[config.mk]
export PLATFORM = ihp-sg13g2
export DESIGN_NAME = sine_rom_scheduler
export DESIGN_NICKNAME = d
export VERILOG_FILES = /design/src/rtl/sine_rom_scheduler.sv
export SDC_FILE = /design/constraint.sdc
export NUM_CORES = 1
export LEC_CHECK = 0
export BUFFER_PORTS_ARGS = -buffer_cell sg13g2_buf_4
export CORE_UTILIZATION = 58
export CTS_BUF_LIST = sg13g2_buf_8
export DETAILED_ROUTE_END_ITERATION = 10
export PLACE_DENSITY = 0.94
export SYNTH_ARGS = -nofsm -noshare
export SYNTH_HDL_FRONTEND = slang
export SYNTH_SLANG_ARGS = --single-unit
[constraint.sdc]
create_clock -name clk -period 2.2 [get_ports clk]
set_clock_uncertainty 0.05 [all_clocks]
set_input_delay 0.22 -clock clk [delete_from_list [all_inputs] [get_ports clk]]
set_output_delay 0.22 -clock clk [all_outputs]
set_load 0.01 [all_outputs]
[src/rtl/sine_rom_scheduler.sv]
`default_nettype none
// ============================================================================
// Module   : sine_rom_scheduler
// Purpose  : two periodic tick channels sharing one ROM read port (round-robin)
// Revision : 1.0
// ============================================================================
module sine_rom_scheduler #(
    parameter int ROM_LAT = 1
) (
    input  logic        clk,
    input  logic        rst,
    input  logic        en,
    input  logic [15:0] period0,
    input  logic [15:0] period1,
    input  logic [5:0]  phase1,
    output logic        rom_en,
    output logic [5:0]  rom_addr,
    input  logic [31:0] rom_data,
    output logic [31:0] width0,
    output logic [31:0] width1,
    output logic        upd0,
    output logic        upd1,
    output logic [1:0]  overrun
);

    typedef enum logic [1:0] {
        IDLE    = 2'd0,
        ISSUE   = 2'd1,
        WAIT    = 2'd2,
        CAPTURE = 2'd3
    } state_t;

    localparam logic [1:0] WAIT_LAST = (ROM_LAT > 1) ? 2'(ROM_LAT - 2) : 2'd0;

    state_t      state;
    state_t      state_nx;
    logic [15:0] cnt0;
    logic [15:0] cnt1;
    logic [15:0] prd0;
    logic [15:0] prd1;
    logic [15:0] eff0;
    logic [15:0] eff1;
    logic [1:0]  tick;
    logic [1:0]  pend;
    logic [1:0]  req;
    logic [1:0]  grant;
    logic        grant_ch;
    logic        gnt_ch;
    logic        last_ch;
    logic [1:0]  wait_cnt;
    logic [5:0]  addr0;
    logic [5:0]  addr1;

    // The interval length is taken from the live input at the first count of
    // each interval and held for the rest of it.
    assign eff0 = (cnt0 == 16'd0) ? period0 : prd0;
    assign eff1 = (cnt1 == 16'd0) ? period1 : prd1;
    assign tick[0] = en && (cnt0 == eff0);
    assign tick[1] = en && (cnt1 == eff1);

    assign rom_en   = (state == ISSUE);
    assign rom_addr = rom_en ? (gnt_ch ? addr1 : addr0) : 6'd0;

    always_comb begin
        state_nx = state;
        grant    = 2'b00;
        grant_ch = 1'b0;
        // A tick may be granted in the very cycle it arrives.
        req      = pend | tick;
        case (state)
            IDLE: begin
                if (req != 2'b00) begin
                    grant_ch = (req == 2'b11) ? ~last_ch : req[1];
                    grant    = grant_ch ? 2'b10 : 2'b01;
                    state_nx = ISSUE;
                end
            end
            ISSUE:   state_nx = (ROM_LAT == 1) ? CAPTURE : WAIT;
            WAIT:    if (wait_cnt == WAIT_LAST) state_nx = CAPTURE;
            CAPTURE: state_nx = IDLE;
            default: state_nx = IDLE;
        endcase
        if (!en) begin
            state_nx = IDLE;
            grant    = 2'b00;
        end
    end

    always_ff @(posedge clk) begin
        if (rst) begin
            state    <= IDLE;
            cnt0     <= 16'd0;
            cnt1     <= 16'd0;
            prd0     <= 16'd0;
            prd1     <= 16'd0;
            pend     <= 2'b00;
            overrun  <= 2'b00;
            addr0    <= 6'd0;
            addr1    <= phase1;
            width0   <= 32'd0;
            width1   <= 32'd0;
            upd0     <= 1'b0;
            upd1     <= 1'b0;
            gnt_ch   <= 1'b0;
            last_ch  <= 1'b1;
            wait_cnt <= 2'd0;
        end else begin
            state <= state_nx;
            upd0  <= 1'b0;
            upd1  <= 1'b0;
            if (!en) begin
                cnt0     <= 16'd0;
                cnt1     <= 16'd0;
                pend     <= 2'b00;
                addr0    <= 6'd0;
                addr1    <= phase1;
                wait_cnt <= 2'd0;
            end else begin
                cnt0     <= tick[0] ? 16'd0 : cnt0 + 16'd1;
                cnt1     <= tick[1] ? 16'd0 : cnt1 + 16'd1;
                prd0     <= eff0;
                prd1     <= eff1;
                pend     <= (pend | tick) & ~grant;
                overrun  <= overrun | (tick & pend & ~grant);
                wait_cnt <= (state == WAIT) ? wait_cnt + 2'd1 : 2'd0;
                if (grant != 2'b00) begin
                    gnt_ch  <= grant_ch;
                    last_ch <= grant_ch;
                end
                if (state == CAPTURE) begin
                    if (gnt_ch) begin
                        width1 <= rom_data;
                        upd1   <= 1'b1;
                        addr1  <= addr1 + 6'd1;
                    end else begin
                        width0 <= rom_data;
                        upd0   <= 1'b1;
                        addr0  <= addr0 + 6'd1;
                    end
                end
            end
        end
    end

endmodule
`default_nettype wire

Word-level counts from Yosys, hierarchy flattened
Cells that the tools add are included.
Word-level totals
  output and inout port bits: 75
  flip-flop bits (word level): 152
Operators by class
  eq/ne operators: 10
  reduce and logical (&&, ||, !) cells: 19
  bitwise operators: 11
  multiplexer cells: 20
  add/sub/neg operators: 5
Operators with widths (number)
  $mux 6: 6
  $add 16x1->16 const B: 2
  $eq 16x16->1: 2
  $logic_not 16->1: 2
  $mux 16: 2
  $add 6x1->6 const B: 2
  $mux 2: 6
  $reduce_or 3->1: 4
  $pmux 2 s4: 1
  $reduce_and 2->1: 4
  $and 2x2->2: 3
  $eq 2x2->1 const B: 3
  $ne 3x2->1 const B: 2
  $reduce_and 3->1: 2
  $mux 1: 5
  $not 1->1: 5
  $logic_not 2->1: 2
  $ne 2x2->1 const B: 2
  $or 2x2->2: 2
  $reduce_bool 2->1: 2
  $add 2x1->2 const B: 1
  $eq 2x1->1 const B: 1
  $logic_and 1x1->1: 2
  $not 2->2: 1
  $reduce_or 2->1: 1

Longest topological paths before layout
Gate-level depths: netlist (run 1).
  depth after elaboration: 14
  depth in mapped cells: 11

Worst setup path before layout (run 1)
No wires, ideal clock.
  path kind: register to register
  from: register cnt1[0]
  to: register cnt1[9]
  library setup time: 0.120 ns
  path slack: 0.580 ns
  arrival time: 1.450 ns
  clock period less this slack: 1.620 ns
  stages on the path, launching flop included: 12
  cells stage by stage: dfrbpq_1 > buf_16 > nor4_2 > nand4_1 > buf_4 > nor4_2 > a22oi_1 > nor4_2 > nand2b_1 > buf_8 > buf_16 > nor2_2
Between the ends
  cells in the longest elaborated chain, start to end: 5
  elaborated cells between the ends (all ways): 6
  those cells by class: 1 x add/sub; 1 x eq/ne; 1 x mux; 3 x reduce/logical
Ends and longest elaborated chain
  start: declaration: line 38  | logic [15:0] cnt1;
  start signal: assignment: line 120  | cnt1 <= tick[1] ? 16'd0 : cnt1 + 16'd1;
  $logic_not 16->1: line 57  | assign eff1 = (cnt1 == 16'd0) ? period1 : prd1;
  $mux 16: line 57
  $eq 16x16->1: line 59  | assign tick[1] = en && (cnt1 == eff1);
  $logic_and 1x1->1: line 59
  $reduce_or 3->1 (no line)
Parallel ways exist; a longest one is shown, timed or not.
A chain may end at the register's enable or synchronous reset.

Final worst setup path (run 1)
  from: register cnt0[11]
  to: register cnt0[7]
Between the ends
  cells in the longest elaborated chain, start to end: 5
Ends and longest elaborated chain
  start: declaration: line 37  | logic [15:0] cnt0;
  start signal: assignment: line 119  | cnt0 <= tick[0] ? 16'd0 : cnt0 + 16'd1;
  $logic_not 16->1: line 56  | assign eff0 = (cnt0 == 16'd0) ? period0 : prd0;
  $mux 16: line 56
  $eq 16x16->1 (*): line 58  | assign tick[0] = en && (cnt0 == eff0);
  $logic_and 1x1->1 (*): line 58
  $reduce_or 3->1 (no line) (*)
Mark *: on every way between the ends. The rest lies on a longest branch, timed or not.

==> reports/metrics.cfg, run 1 <==
[timing]
finalMaxSlewViolations = 0
fin_setup_tns_ps = 0
finalHoldViolCount = 0
setup_viol = 0
rsz0062_at_grt = false
drv_fanout = 1
fin_crit_ps = 1990
tightest_slew_ps = 544
period_share_pct = 90.4
max_freq_mhz = 503
slew_headroom_pct = 78.3

[global_routing]
grt_pass1_vias = 6751
grt_overflow = 0
grt_first_pass_wirelength_um = 48200
grt_max_degree = 17
grt_usage_pct = 11.6
antenna_found_initial = 0

[clocking]
ctsResizeCount = 0
cts_tree = done
path_clk_slew_ps = 30
htree_levels = 5
cts_setup_buffers = 0
holdBufCountCts = 0
clk_latency_ps = 310
clock-root-buffer = buf_8
clk_path_buf_depth = 3
cts.sinks = 152
numCtsBuffers = 49

[synthesis]
ys_top_cells_by_count = nand2_1, dfrbpq_1, a21oi_1
yosysWarnings = 1
ys.flop_type = dfrbpq_1
yosys_register_bits = 152
yosys.area.top_type = dfrbpq_1
ys_seq_area_share_pct = 52.8
ys_types = 33
yosys.cell_count.top_type = nand2_1
avgSynthCellArea_sq_um = 16.4
syn_area_sq_um = 14100
synth_top_area_share_pct = 52.8
syn_inst = 859
synthTopCellsByArea = dfrbpq_1, nand2_1, a21oi_1

[run_status]
status = complete, but fails checks
violations = max-fanout violations

[route]
metal2_length_um = 17700
vias = 6879
postRouteAntennaNets = 0
drtPass1Iterations = 4
drc = 0
via_per_inst = 5.71
drt-initial-drc-count = 582
wl_metal4_um = 1460
wl_per_cell_um = 26.1
wirelength_um = 31400
wl_metal3_um = 12200

[floorplanning]
num_io_pins = 148
die_w_um = 191
die-area_sq_um = 36400
rows = 40
die_h_um = 191
core-area_sq_um = 23500
taps = 0
initial_core_util_pct = 59.9

[final_layout]
nFillCells = 919
drive_gt1_share_pct = 18.4
area_delta_synth_final_pct = 29.2
num_antenna_cells = 0
final_core_util_pct = 77.4
final_nets = 1271

[pwr]
p_leak_uw = 0.471
powerDensity_nw_per_um2 = 365
max-vdd-ir-drop_mv = 7.90

[min_path]
worstHoldPathCells = 3
hold_end = addr1[4]$_DFFE_PP_
hold_path_startpoint = phase1[4]
min_path_type = in2reg

[placed_design]
place_congestion = 0.518
port_buffers = 147
post-dp-hpwl_um = 22700

[worst_setup_path]
cp.arrival_ps = 2120
start_kind = flop
ff2ff_path_depth = 8
ff2ff_setup_slack_ps = 210
cp.required_ps = 2330
rr_startpoint = cnt0[11]$_SDFF_PP0_
cp_max_fo = 8
path_class = reg2reg
worstReg2RegEnd = cnt0[7]$_SDFF_PP0_
end_kind = flop

[job]
cap_viol_max_count = 0

## cells in the final DEF (no fill, tap or decap), types with 2 or more instances in the layout
cell type      netlist  final
a21oi_1            108    108
a221oi_1             2      2
a22oi_1              5      5
and2_1               4      4
and3_1               3      3
and4_1               3      3
buf_1               40     51
buf_2               10      6
buf_4               11    147
buf_8                6     49
dfrbpq_1           152    152
dlygate4sd3_1        0      2
inv_1               14     22
mux2_1               2      2
nand2_1            233    233
nand2b_1            42     42
nand3_1             16     16
nand3b_1             2      2
nand4_1             16     16
nor2_1              43     43
nor2_2              10     10
nor2b_1             14     14
nor3_1              10     10
nor4_1              13     13
nor4_2               8      8
o21ai_1             13     13
or2_1                2      2
tiehi                1    152
xnor2_1             39     39
xor2_1              32     32
## stage by stage
step	hold WS, ps	worst slack (ps)	total power, uW	cell area [sq um]	cells
after floorplan	210	580	4020	15200	1010
after global placement	222	334	4130	17000	1145
after detailed placement	238	238	4140	17000	1145
after CTS	3.25	231	6640	18200	1202
after global routing	5.84	39.3	6830	18200	1204
final	29.0	211	6650	18200	1204
## kinds of logic (layout without fill, tap and decap cells)
group | Yosys count | in the layout | synth area share (%)
mux | 2 | 2 | 0.257
flops | 152 | 152 | 52.8
other cells | 1 | 152 | 0.0515
buf+inv | 83 | 277 | 6.02
simple gates | 422 | 422 | 25.2
compound gates | 128 | 128 | 8.38
xor+xnor | 71 | 71 | 7.31
## worst max-delay path: stages, from the launching register on
cell and delay (ps):
dfrbpq_1 230, nor4_1 240, nand4_1 350, mux2_1 210
nand4_1 140, or4_1 310, nand2_2 60, buf_1 180
nor2_1 90
## layer usage
metal   track usage, %  share of wire, %
Metal2            31.9                56
Metal3            15.7                39
Metal4           0.477               4.6
Metal5               0                 0
## power breakdown
part           switching [uW]  internal [uW]  total [uW]
Clock                     880           1640        2520
Sequential               28.0           3800        3830
Combinational             172            134         306
Total                    1080           5570        6650
## state kept, by name (all words and copies together) (netlist names), 6 cells and up
signal	count
addr0	6
addr1	6
cnt0	16
cnt1	16
prd0	16
prd1	16
width0	32
width1	32
## cell type report
| cell class | count | area (sq um) | area share [%] |
|---|---|---|---|
| clock inverters | 8 | 43.5 | 0.239 |
| inverters | 14 | 76.2 | 0.418 |
| flip-flops and latches | 152 | 7450 | 40.9 |
| tie cells | 152 | 1100 | 6.06 |
| multi-input cells | 623 | 5790 | 31.8 |
| clock buffers | 49 | 1160 | 6.35 |
| repair buffers | 206 | 2590 | 14.2 |
## worst max path at each step
stage                                    from  depth (start not counted)  slack [ps]            endpoint
after global routing       cnt0[8]$_SDFF_PP0_                          8          40  cnt0[6]$_SDFF_PP0_
after global placement     cnt0[4]$_SDFF_PP0_                          8         330  cnt0[4]$_SDFF_PP0_
after floorplan            cnt1[0]$_SDFF_PP0_                         11         580  cnt1[9]$_SDFF_PP0_
final                     cnt0[11]$_SDFF_PP0_                          8         210  cnt0[7]$_SDFF_PP0_
after CTS                  cnt0[3]$_SDFF_PP0_                          8         230  cnt0[5]$_SDFF_PP0_
after detailed placement   cnt0[3]$_SDFF_PP0_                          8         240  cnt0[5]$_SDFF_PP0_
Note: power is estimated with default switching activity, not from simulation.
==> run 2: changes to the inputs <==
==> config.mk (replaced) <==
export PLATFORM = ihp-sg13g2
export DESIGN_NAME = sine_rom_scheduler
export DESIGN_NICKNAME = d
export VERILOG_FILES = /design/src/rtl/sine_rom_scheduler.sv
export SDC_FILE = /design/constraint.sdc
export NUM_CORES = 1
export LEC_CHECK = 0
export CORE_UTILIZATION = 60
export CTS_BUF_LIST = sg13g2_buf_8
export DETAILED_ROUTE_END_ITERATION = 10
export DONT_BUFFER_PORTS = 1
export PLACE_DENSITY = 0.89
export SYNTH_ARGS = -nofsm -noshare
export SYNTH_HDL_FRONTEND = slang
export SYNTH_SLANG_ARGS = --single-unit
==> run 2 against run 1 <==
Against the previous run: the flow still finishes with violations (max-fanout violations); worst setup slack worse by 140 ps; critical path depth up 1; highest routed layer is now Metal5; wire length grew 7.5%; clock power hardly changed; register-to-register slack worse by 140 ps; final area shrank 4.7%; power increased by 0.52%; combinational power up 4%; largest power group unchanged; critical path type unchanged.
==> reports/metrics.cfg, run 2 (same netlist as run 1, synthesis figures left out) <==
[worst_setup_path]
cp_cell_sequence = nor4_2 -> nand4_1 -> buf_1 -> or2_1 -> buf_1 -> buf_1 -> nand2_1 -> a21oi_1 -> dlygate4sd3_1
end_kind = flop
worstReg2RegEnd = prd1[15]$_SDFFE_PP0P_
cp.arrival_ps = 2260  ; +140 ps
path_delay_family = buffers and inverters
critPathMaxStageDelay_ps = 410  ; +60 ps
ff2ff_setup_slack_ps = 70  ; -140 ps
slowest_stage = dlygate4sd3_1
path_class = reg2reg
cp.required_ps = 2330  ; about the same
crit_buf_inv = 4  ; +3
rr_startpoint = cnt1[11]$_SDFF_PP0_
ff2ff_path_depth = 9  ; +1
cp_common_cell = buf_1
start_kind = flop
cp_max_fo = 8  ; unchanged

[clocking]
path_clk_slew_ps = 30  ; about the same
clock-root-buffer = buf_8
cts.sinks = 152  ; unchanged
cts_tree = done
numCtsBuffers = 49  ; unchanged
htree_levels = 5  ; unchanged
clk_latency_ps = 310  ; about the same
clk_path_buf_depth = 3  ; unchanged
cts_setup_buffers = 0  ; unchanged

[route]
drt-initial-drc-count = 659  ; +13%
wirelength_um = 33700  ; +7.5%
postRouteAntennaNets = 0  ; unchanged
drc = 0  ; unchanged
wl_per_cell_um = 29.7  ; +14%
wl_metal4_um = 2470  ; +70%
via_per_inst = 6.20  ; +8.5%
wl_metal3_um = 13200  ; +8.5%
metal2_length_um = 18000  ; +1.6%
vias = 7035  ; +2.3%
drtPass1Iterations = 4  ; unchanged

[timing]
tightest_slew_ps = 485  ; -59.1 ps
period_share_pct = 96.7  ; +6.3 points
fin_crit_ps = 2130  ; +139 ps
setup_viol = 0  ; unchanged
finalMaxSlewViolations = 0  ; unchanged
drv_fanout = 1  ; unchanged
rsz0062_at_grt = false
finalHoldViolCount = 0  ; unchanged
slew_headroom_pct = 80.6  ; +2.4 points
fin_setup_tns_ps = 0  ; unchanged
max_freq_mhz = 470  ; -6.5%

[global_routing]
grt_usage_pct = 12.3  ; +0.75 points
grt-busiest-layer = Metal2
grt_pass1_vias = 6670  ; -1.2%
antenna_found_initial = 0  ; unchanged
grt_overflow = 0  ; unchanged
grt_first_pass_wirelength_um = 49700  ; +3.1%
use_metal3_pct = 16.7  ; +1.0 points
metal4_usage_pct = 0.915  ; +0.44 points
grt_max_degree = 65  ; +48
grt_use_metal2_pct = 33.7  ; +1.8 points

[final_layout]
seqCellArea_sq_um = 7450  ; unchanged
multiInputGateArea_sq_um = 5800  ; about the same
final_cell_count_no_fill = 1135  ; -5.7%
nFillCells = 910  ; -0.98%
final_nets = 1202  ; -5.4%
drive_gt1_share_pct = 6.08  ; -12 points
mostFrequentLayoutCells = nand2_1, dfrbpq_1, tiehi
final_core_util_pct = 75.2  ; -2.3 points
num_antenna_cells = 0  ; unchanged
area_delta_synth_final_pct = 23.1
final_cell_area_sq_um = 17400  ; -4.7%
mostFrequentLayoutCell = nand2_1
top_regs = width0 (32), width1 (32)

[placed_design]
placed_cell_area_sq_um = 14700  ; -13%
post-dp-hpwl_um = 20200  ; -11%
port_buffers = 0  ; -100%
place_congestion = 0.566  ; +9.2%
dp.cells = 984  ; -14%

[pwr]
seqPwrFrac_pct = 57.2  ; -0.3 points
p_total_uw = 6680  ; +0.52%
p_leak_uw = 0.481  ; +2.2%
max-vdd-ir-drop_mv = 3.35  ; -58%
powerDensity_nw_per_um2 = 385  ; +5.5%
switching_share_pct = 16.5  ; +0.24 points
clock_power_share_pct = 38.0  ; about the same
p_int_uw = 5580  ; +0.22%
combPwrFrac_pct = 4.8  ; +0.2 points
p_sw_uw = 1100  ; +2.0%

[floorplanning]
initial_core_util_pct = 61.1  ; +1.1 points
taps = 0  ; unchanged
die-area_sq_um = 35400  ; -2.7%
core-area_sq_um = 23100  ; -1.9%
die_h_um = 188  ; -1.4%
rows = 40  ; unchanged
num_io_pins = 148  ; unchanged
die_w_um = 188  ; -1.4%

[job]
cap_viol_max_count = 0  ; unchanged

[min_path]
worstHoldPathCells = 2  ; -1
hold_end = overrun[0]$_SDFFE_PP0P_
min_path_type = in2reg
hold_path_startpoint = rst

[run_status]
status = complete, but fails checks
violations = max-fanout violations

-- run 2: cell count changes in the layout (fill, tap and decap cells not counted), sizes merged --
| cell | delta |
|---|---|
| dlygate4sd3 | +79 |
| buf | -148 |
-- run 2: layout make-up --
cell class / instances / area share (%)
Inverter: 14 / 0.439
Timing Repair Buffer: 137 / 9.97
Sequential cell: 152 / 42.9
Multi-Input combinational cell: 623 / 33.4
Clock inverter: 8 / 0.251
Clock buffer: 49 / 6.66
Tie cell: 152 / 6.36
-- run 2: metrics by stage --
stage               worst slack (ps)  hold slack, ps
floorplan                        580             210
global placement                 290             223
detailed placement               220             230
CTS                             76.5            1.34
global route                    4.45            1.45
finish                          72.2            9.07
-- run 2: worst max path at each step --
stage | start | endpoint | cells after the start
after floorplan | cnt1[0]$_SDFF_PP0_ | cnt1[9]$_SDFF_PP0_ | 11
after global placement | cnt0[4]$_SDFF_PP0_ | cnt0[5]$_SDFF_PP0_ | 8
after detailed placement | cnt0[4]$_SDFF_PP0_ | cnt0[8]$_SDFF_PP0_ | 8
after CTS | cnt0[4]$_SDFF_PP0_ | prd0[0]$_SDFFE_PP0P_ | 7
after global routing | cnt1[11]$_SDFF_PP0_ | prd1[15]$_SDFFE_PP0P_ | 8
final | cnt1[11]$_SDFF_PP0_ | prd1[15]$_SDFFE_PP0P_ | 9
-- run 2: repair_timing --
| item | CTS | global route |
|---|---|---|
| hold buffers | 79 | 2 |
| hold endpoints to repair | 104 | 2 |
| gates resized for setup | 0 | 1 |
| setup endpoints to repair | 0 | 1 |
-- run 2: power groups by stage --
| stage | registers (uW) | logic (uW) | clock network [uW] |
|---|---|---|---|
| floorplan | 3840 | 180 | 0 |
| global placement | 3850 | 175 | 0 |
| detailed placement | 3850 | 180 | 0 |
| CTS | 3820 | 292 | 2510 |
| global route | 3830 | 349 | 2670 |
| finish | 3820 | 319 | 2540 |
-- run 2: layer usage --
metal | vias up | part of all wire, %
Metal1 | 3319 | -
Metal2 | 3354 | 53
Metal3 | 355 | 39
Metal4 | 7 | 7.3
Metal5 | - | 0.074
==> run 3: changes to the inputs <==
--- a/config.mk
+++ b/config.mk
@@ -5,11 +5,13 @@
 export SDC_FILE = /design/constraint.sdc
 export NUM_CORES = 1
 export LEC_CHECK = 0
+export CORE_MARGIN = 20
 export CORE_UTILIZATION = 60
 export CTS_BUF_LIST = sg13g2_buf_8
 export DETAILED_ROUTE_END_ITERATION = 10
 export DONT_BUFFER_PORTS = 1
 export PLACE_DENSITY = 0.89
+export SETUP_SLACK_MARGIN = 0.3
 export SYNTH_ARGS = -nofsm -noshare
 export SYNTH_HDL_FRONTEND = slang
 export SYNTH_SLANG_ARGS = --single-unit
==> run 3 against run 2 <==
Against the previous run: the flow still finishes with violations (max-fanout violations); first-iteration DRC count down 14%; clock power hardly changed; wire length fell by 4.4%; critical path type unchanged; global-route usage down 1.0 points; largest cell class unchanged.
==> reports/metrics.cfg, run 3 (same netlist as run 1, synthesis figures left out) <==
[run_status]
status = complete, but fails checks
violations = max-fanout violations

[worst_setup_path]
start_kind = flop
cp.required_ps = 2330  ; about the same
cp.arrival_ps = 1960  ; -300 ps
end_kind = flop
crit_buf_inv = 3  ; -1
path_class = reg2reg
slowest_stage = or4_1
cp_max_fo = 8  ; unchanged
cp_cell_sequence = nor4_1 -> nand4_1 -> buf_2 -> buf_1 -> a21oi_1 -> nand4_1 -> or4_1 -> nand2_2 -> buf_2 -> nor2_1
path_delay_family = simple AND/OR/NAND/NOR gates
critPathMaxStageDelay_ps = 320  ; -90 ps

[pwr]
p_total_uw = 6660  ; -0.30%
powerDensity_nw_per_um2 = 386  ; about the same
p_leak_uw = 0.442  ; -8.1%
max-vdd-ir-drop_mv = 5.41  ; +62%

[global_routing]
grt_overflow = 0  ; unchanged
grt_max_degree = 82  ; +26%
grt_usage_pct = 11.3  ; -1.0 points
grt_pass1_vias = 6381  ; -4.3%
antenna_found_initial = 0  ; unchanged
grt_first_pass_wirelength_um = 47000  ; -5.4%

[floorplanning]
initial_core_util_pct = 62.6  ; +1.6 points
taps = 0  ; unchanged
num_io_pins = 148  ; unchanged
die_w_um = 193  ; +2.7%
die_h_um = 193  ; +2.7%
die-area_sq_um = 37400  ; +5.4%
core-area_sq_um = 22500  ; -2.5%
rows = 39  ; -2.5%

[final_layout]
final_nets = 1190  ; -1.0%
nFillCells = 900  ; -1.1%
area_delta_synth_final_pct = 22.6
mostFrequentLayoutCells = nand2_1, dfrbpq_1, tiehi
mostFrequentLayoutCell = nand2_1
seqCellArea_sq_um = 7450  ; unchanged
drive_gt1_share_pct = 7.03  ; +0.96 points
num_antenna_cells = 0  ; unchanged
final_core_util_pct = 76.8  ; +1.6 points
top_regs = width0 (32), width1 (32)
multiInputGateArea_sq_um = 5820  ; +0.38%
final_cell_count_no_fill = 1123  ; -1.1%

[timing]
finalHoldViolCount = 0  ; unchanged
fin_setup_tns_ps = 0  ; unchanged
fin_crit_ps = 1830  ; -294 ps
max_freq_mhz = 545  ; +16%
rsz0062_at_grt = false
tightest_slew_ps = 656  ; +170 ps
finalMaxSlewViolations = 0  ; unchanged
drv_fanout = 4  ; +3
timing.final.ws_setup_ps = 366  ; +294 ps
setup_viol = 0  ; unchanged
slew_headroom_pct = 73.9  ; -6.8 points
period_share_pct = 83.4  ; -13 points

[route]
postRouteAntennaNets = 0  ; unchanged
vias = 6800  ; -3.3%
wl_per_cell_um = 28.7  ; -3.4%
via_per_inst = 6.06  ; -2.3%
wl_metal3_um = 12500  ; -5.4%
drt-initial-drc-count = 565  ; -14%
metal2_length_um = 17600  ; -2.0%
drtPass1Iterations = 5  ; +1
drc = 0  ; unchanged
wl_metal4_um = 2080  ; -16%
wirelength_um = 32300  ; -4.4%

[clocking]
clk_path_buf_depth = 3  ; unchanged
clock-root-buffer = buf_8
numCtsBuffers = 49  ; unchanged
cts.sinks = 152  ; unchanged
cts_tree = done
path_clk_slew_ps = 30  ; about the same
htree_levels = 5  ; unchanged
clk_latency_ps = 300  ; about the same

[min_path]
min_path_type = in2reg

[placed_design]
post-dp-hpwl_um = 21100  ; +4.5%
place_congestion = 0.522  ; -7.7%
dp.cells = 980  ; -0.41%
pre_cts_ws_ps = 236  ; +16.2 ps
port_buffers = 0  ; unchanged

[job]
cap_viol_max_count = 0  ; unchanged

[run 3: changes by cell type in the layout (fill, tap and decap cells not counted), sizes merged]
cell         delta
dlygate4sd3     -4
buf             -8
[run 3: what timing repair did]
item | in CTS | in global routing
gates resized for setup | 0 | 6
setup buffers | 2 | 5
hold buffers | 73 | 4
endpoints found under the setup margin | 16 | 28
pin swaps | 1 | 2
hold endpoints to repair | 102 | 32
[run 3: worst reg2reg max path, stage delays in order, from the launching register on]
cell and delay, ps:
dfrbpq_1 230, nor4_1 250, nand4_1 160, buf_2 120
buf_1 90, a21oi_1 70, nand4_1 140, or4_1 320
nand2_2 70, buf_2 140, nor2_1 70
[run 3: final cells by class]
class | count | share of cell area, %
clock buffer | 49 | 6.69
tie | 152 | 6.38
clock inverter | 8 | 0.252
sequential | 152 | 43.1
timing repair buffer | 125 | 9.49
multi-input combinational | 623 | 33.7
inverter | 14 | 0.441
[run 3: through the flow]
step,instance area (sq um),hold slack [ps]
global placement,14700,224
floorplan,15200,210
finish,17300,8.98
detailed placement,14700,229
global route,17300,8.41
CTS,17100,0.0932
[run 3: layer usage]
metal,track usage (%),part of all wire (%),vias up
Metal5,0,0.019,-
Metal4,0.253,6.5,2
Metal3,14.8,39,315
Metal2,32.0,55,3178
Metal1,-,-,3305
[run 3: path summary, 6_finish.rpt]
path	to	slack, ps	depth (start not counted)	start
max	cnt0[6]$_SDFF_PP0_	370	10	cnt0[11]$_SDFF_PP0_
min reg2reg	wait_cnt[0]$_SDFF_PP0_	240	1	wait_cnt[0]$_SDFF_PP0_
min	overrun[0]$_SDFFE_PP0P_	9	2	rst
max reg2reg	cnt0[6]$_SDFF_PP0_	370	10	cnt0[11]$_SDFF_PP0_
[run 3: report_power, final]
| part | total (uW) | internal (uW) | switching [uW] |
|---|---|---|---|
| sequential | 3820 | 3800 | 26.4 |
| combinational | 308 | 144 | 164 |
| clock | 2530 | 1640 | 894 |
| total | 6660 | 5580 | 1080 |
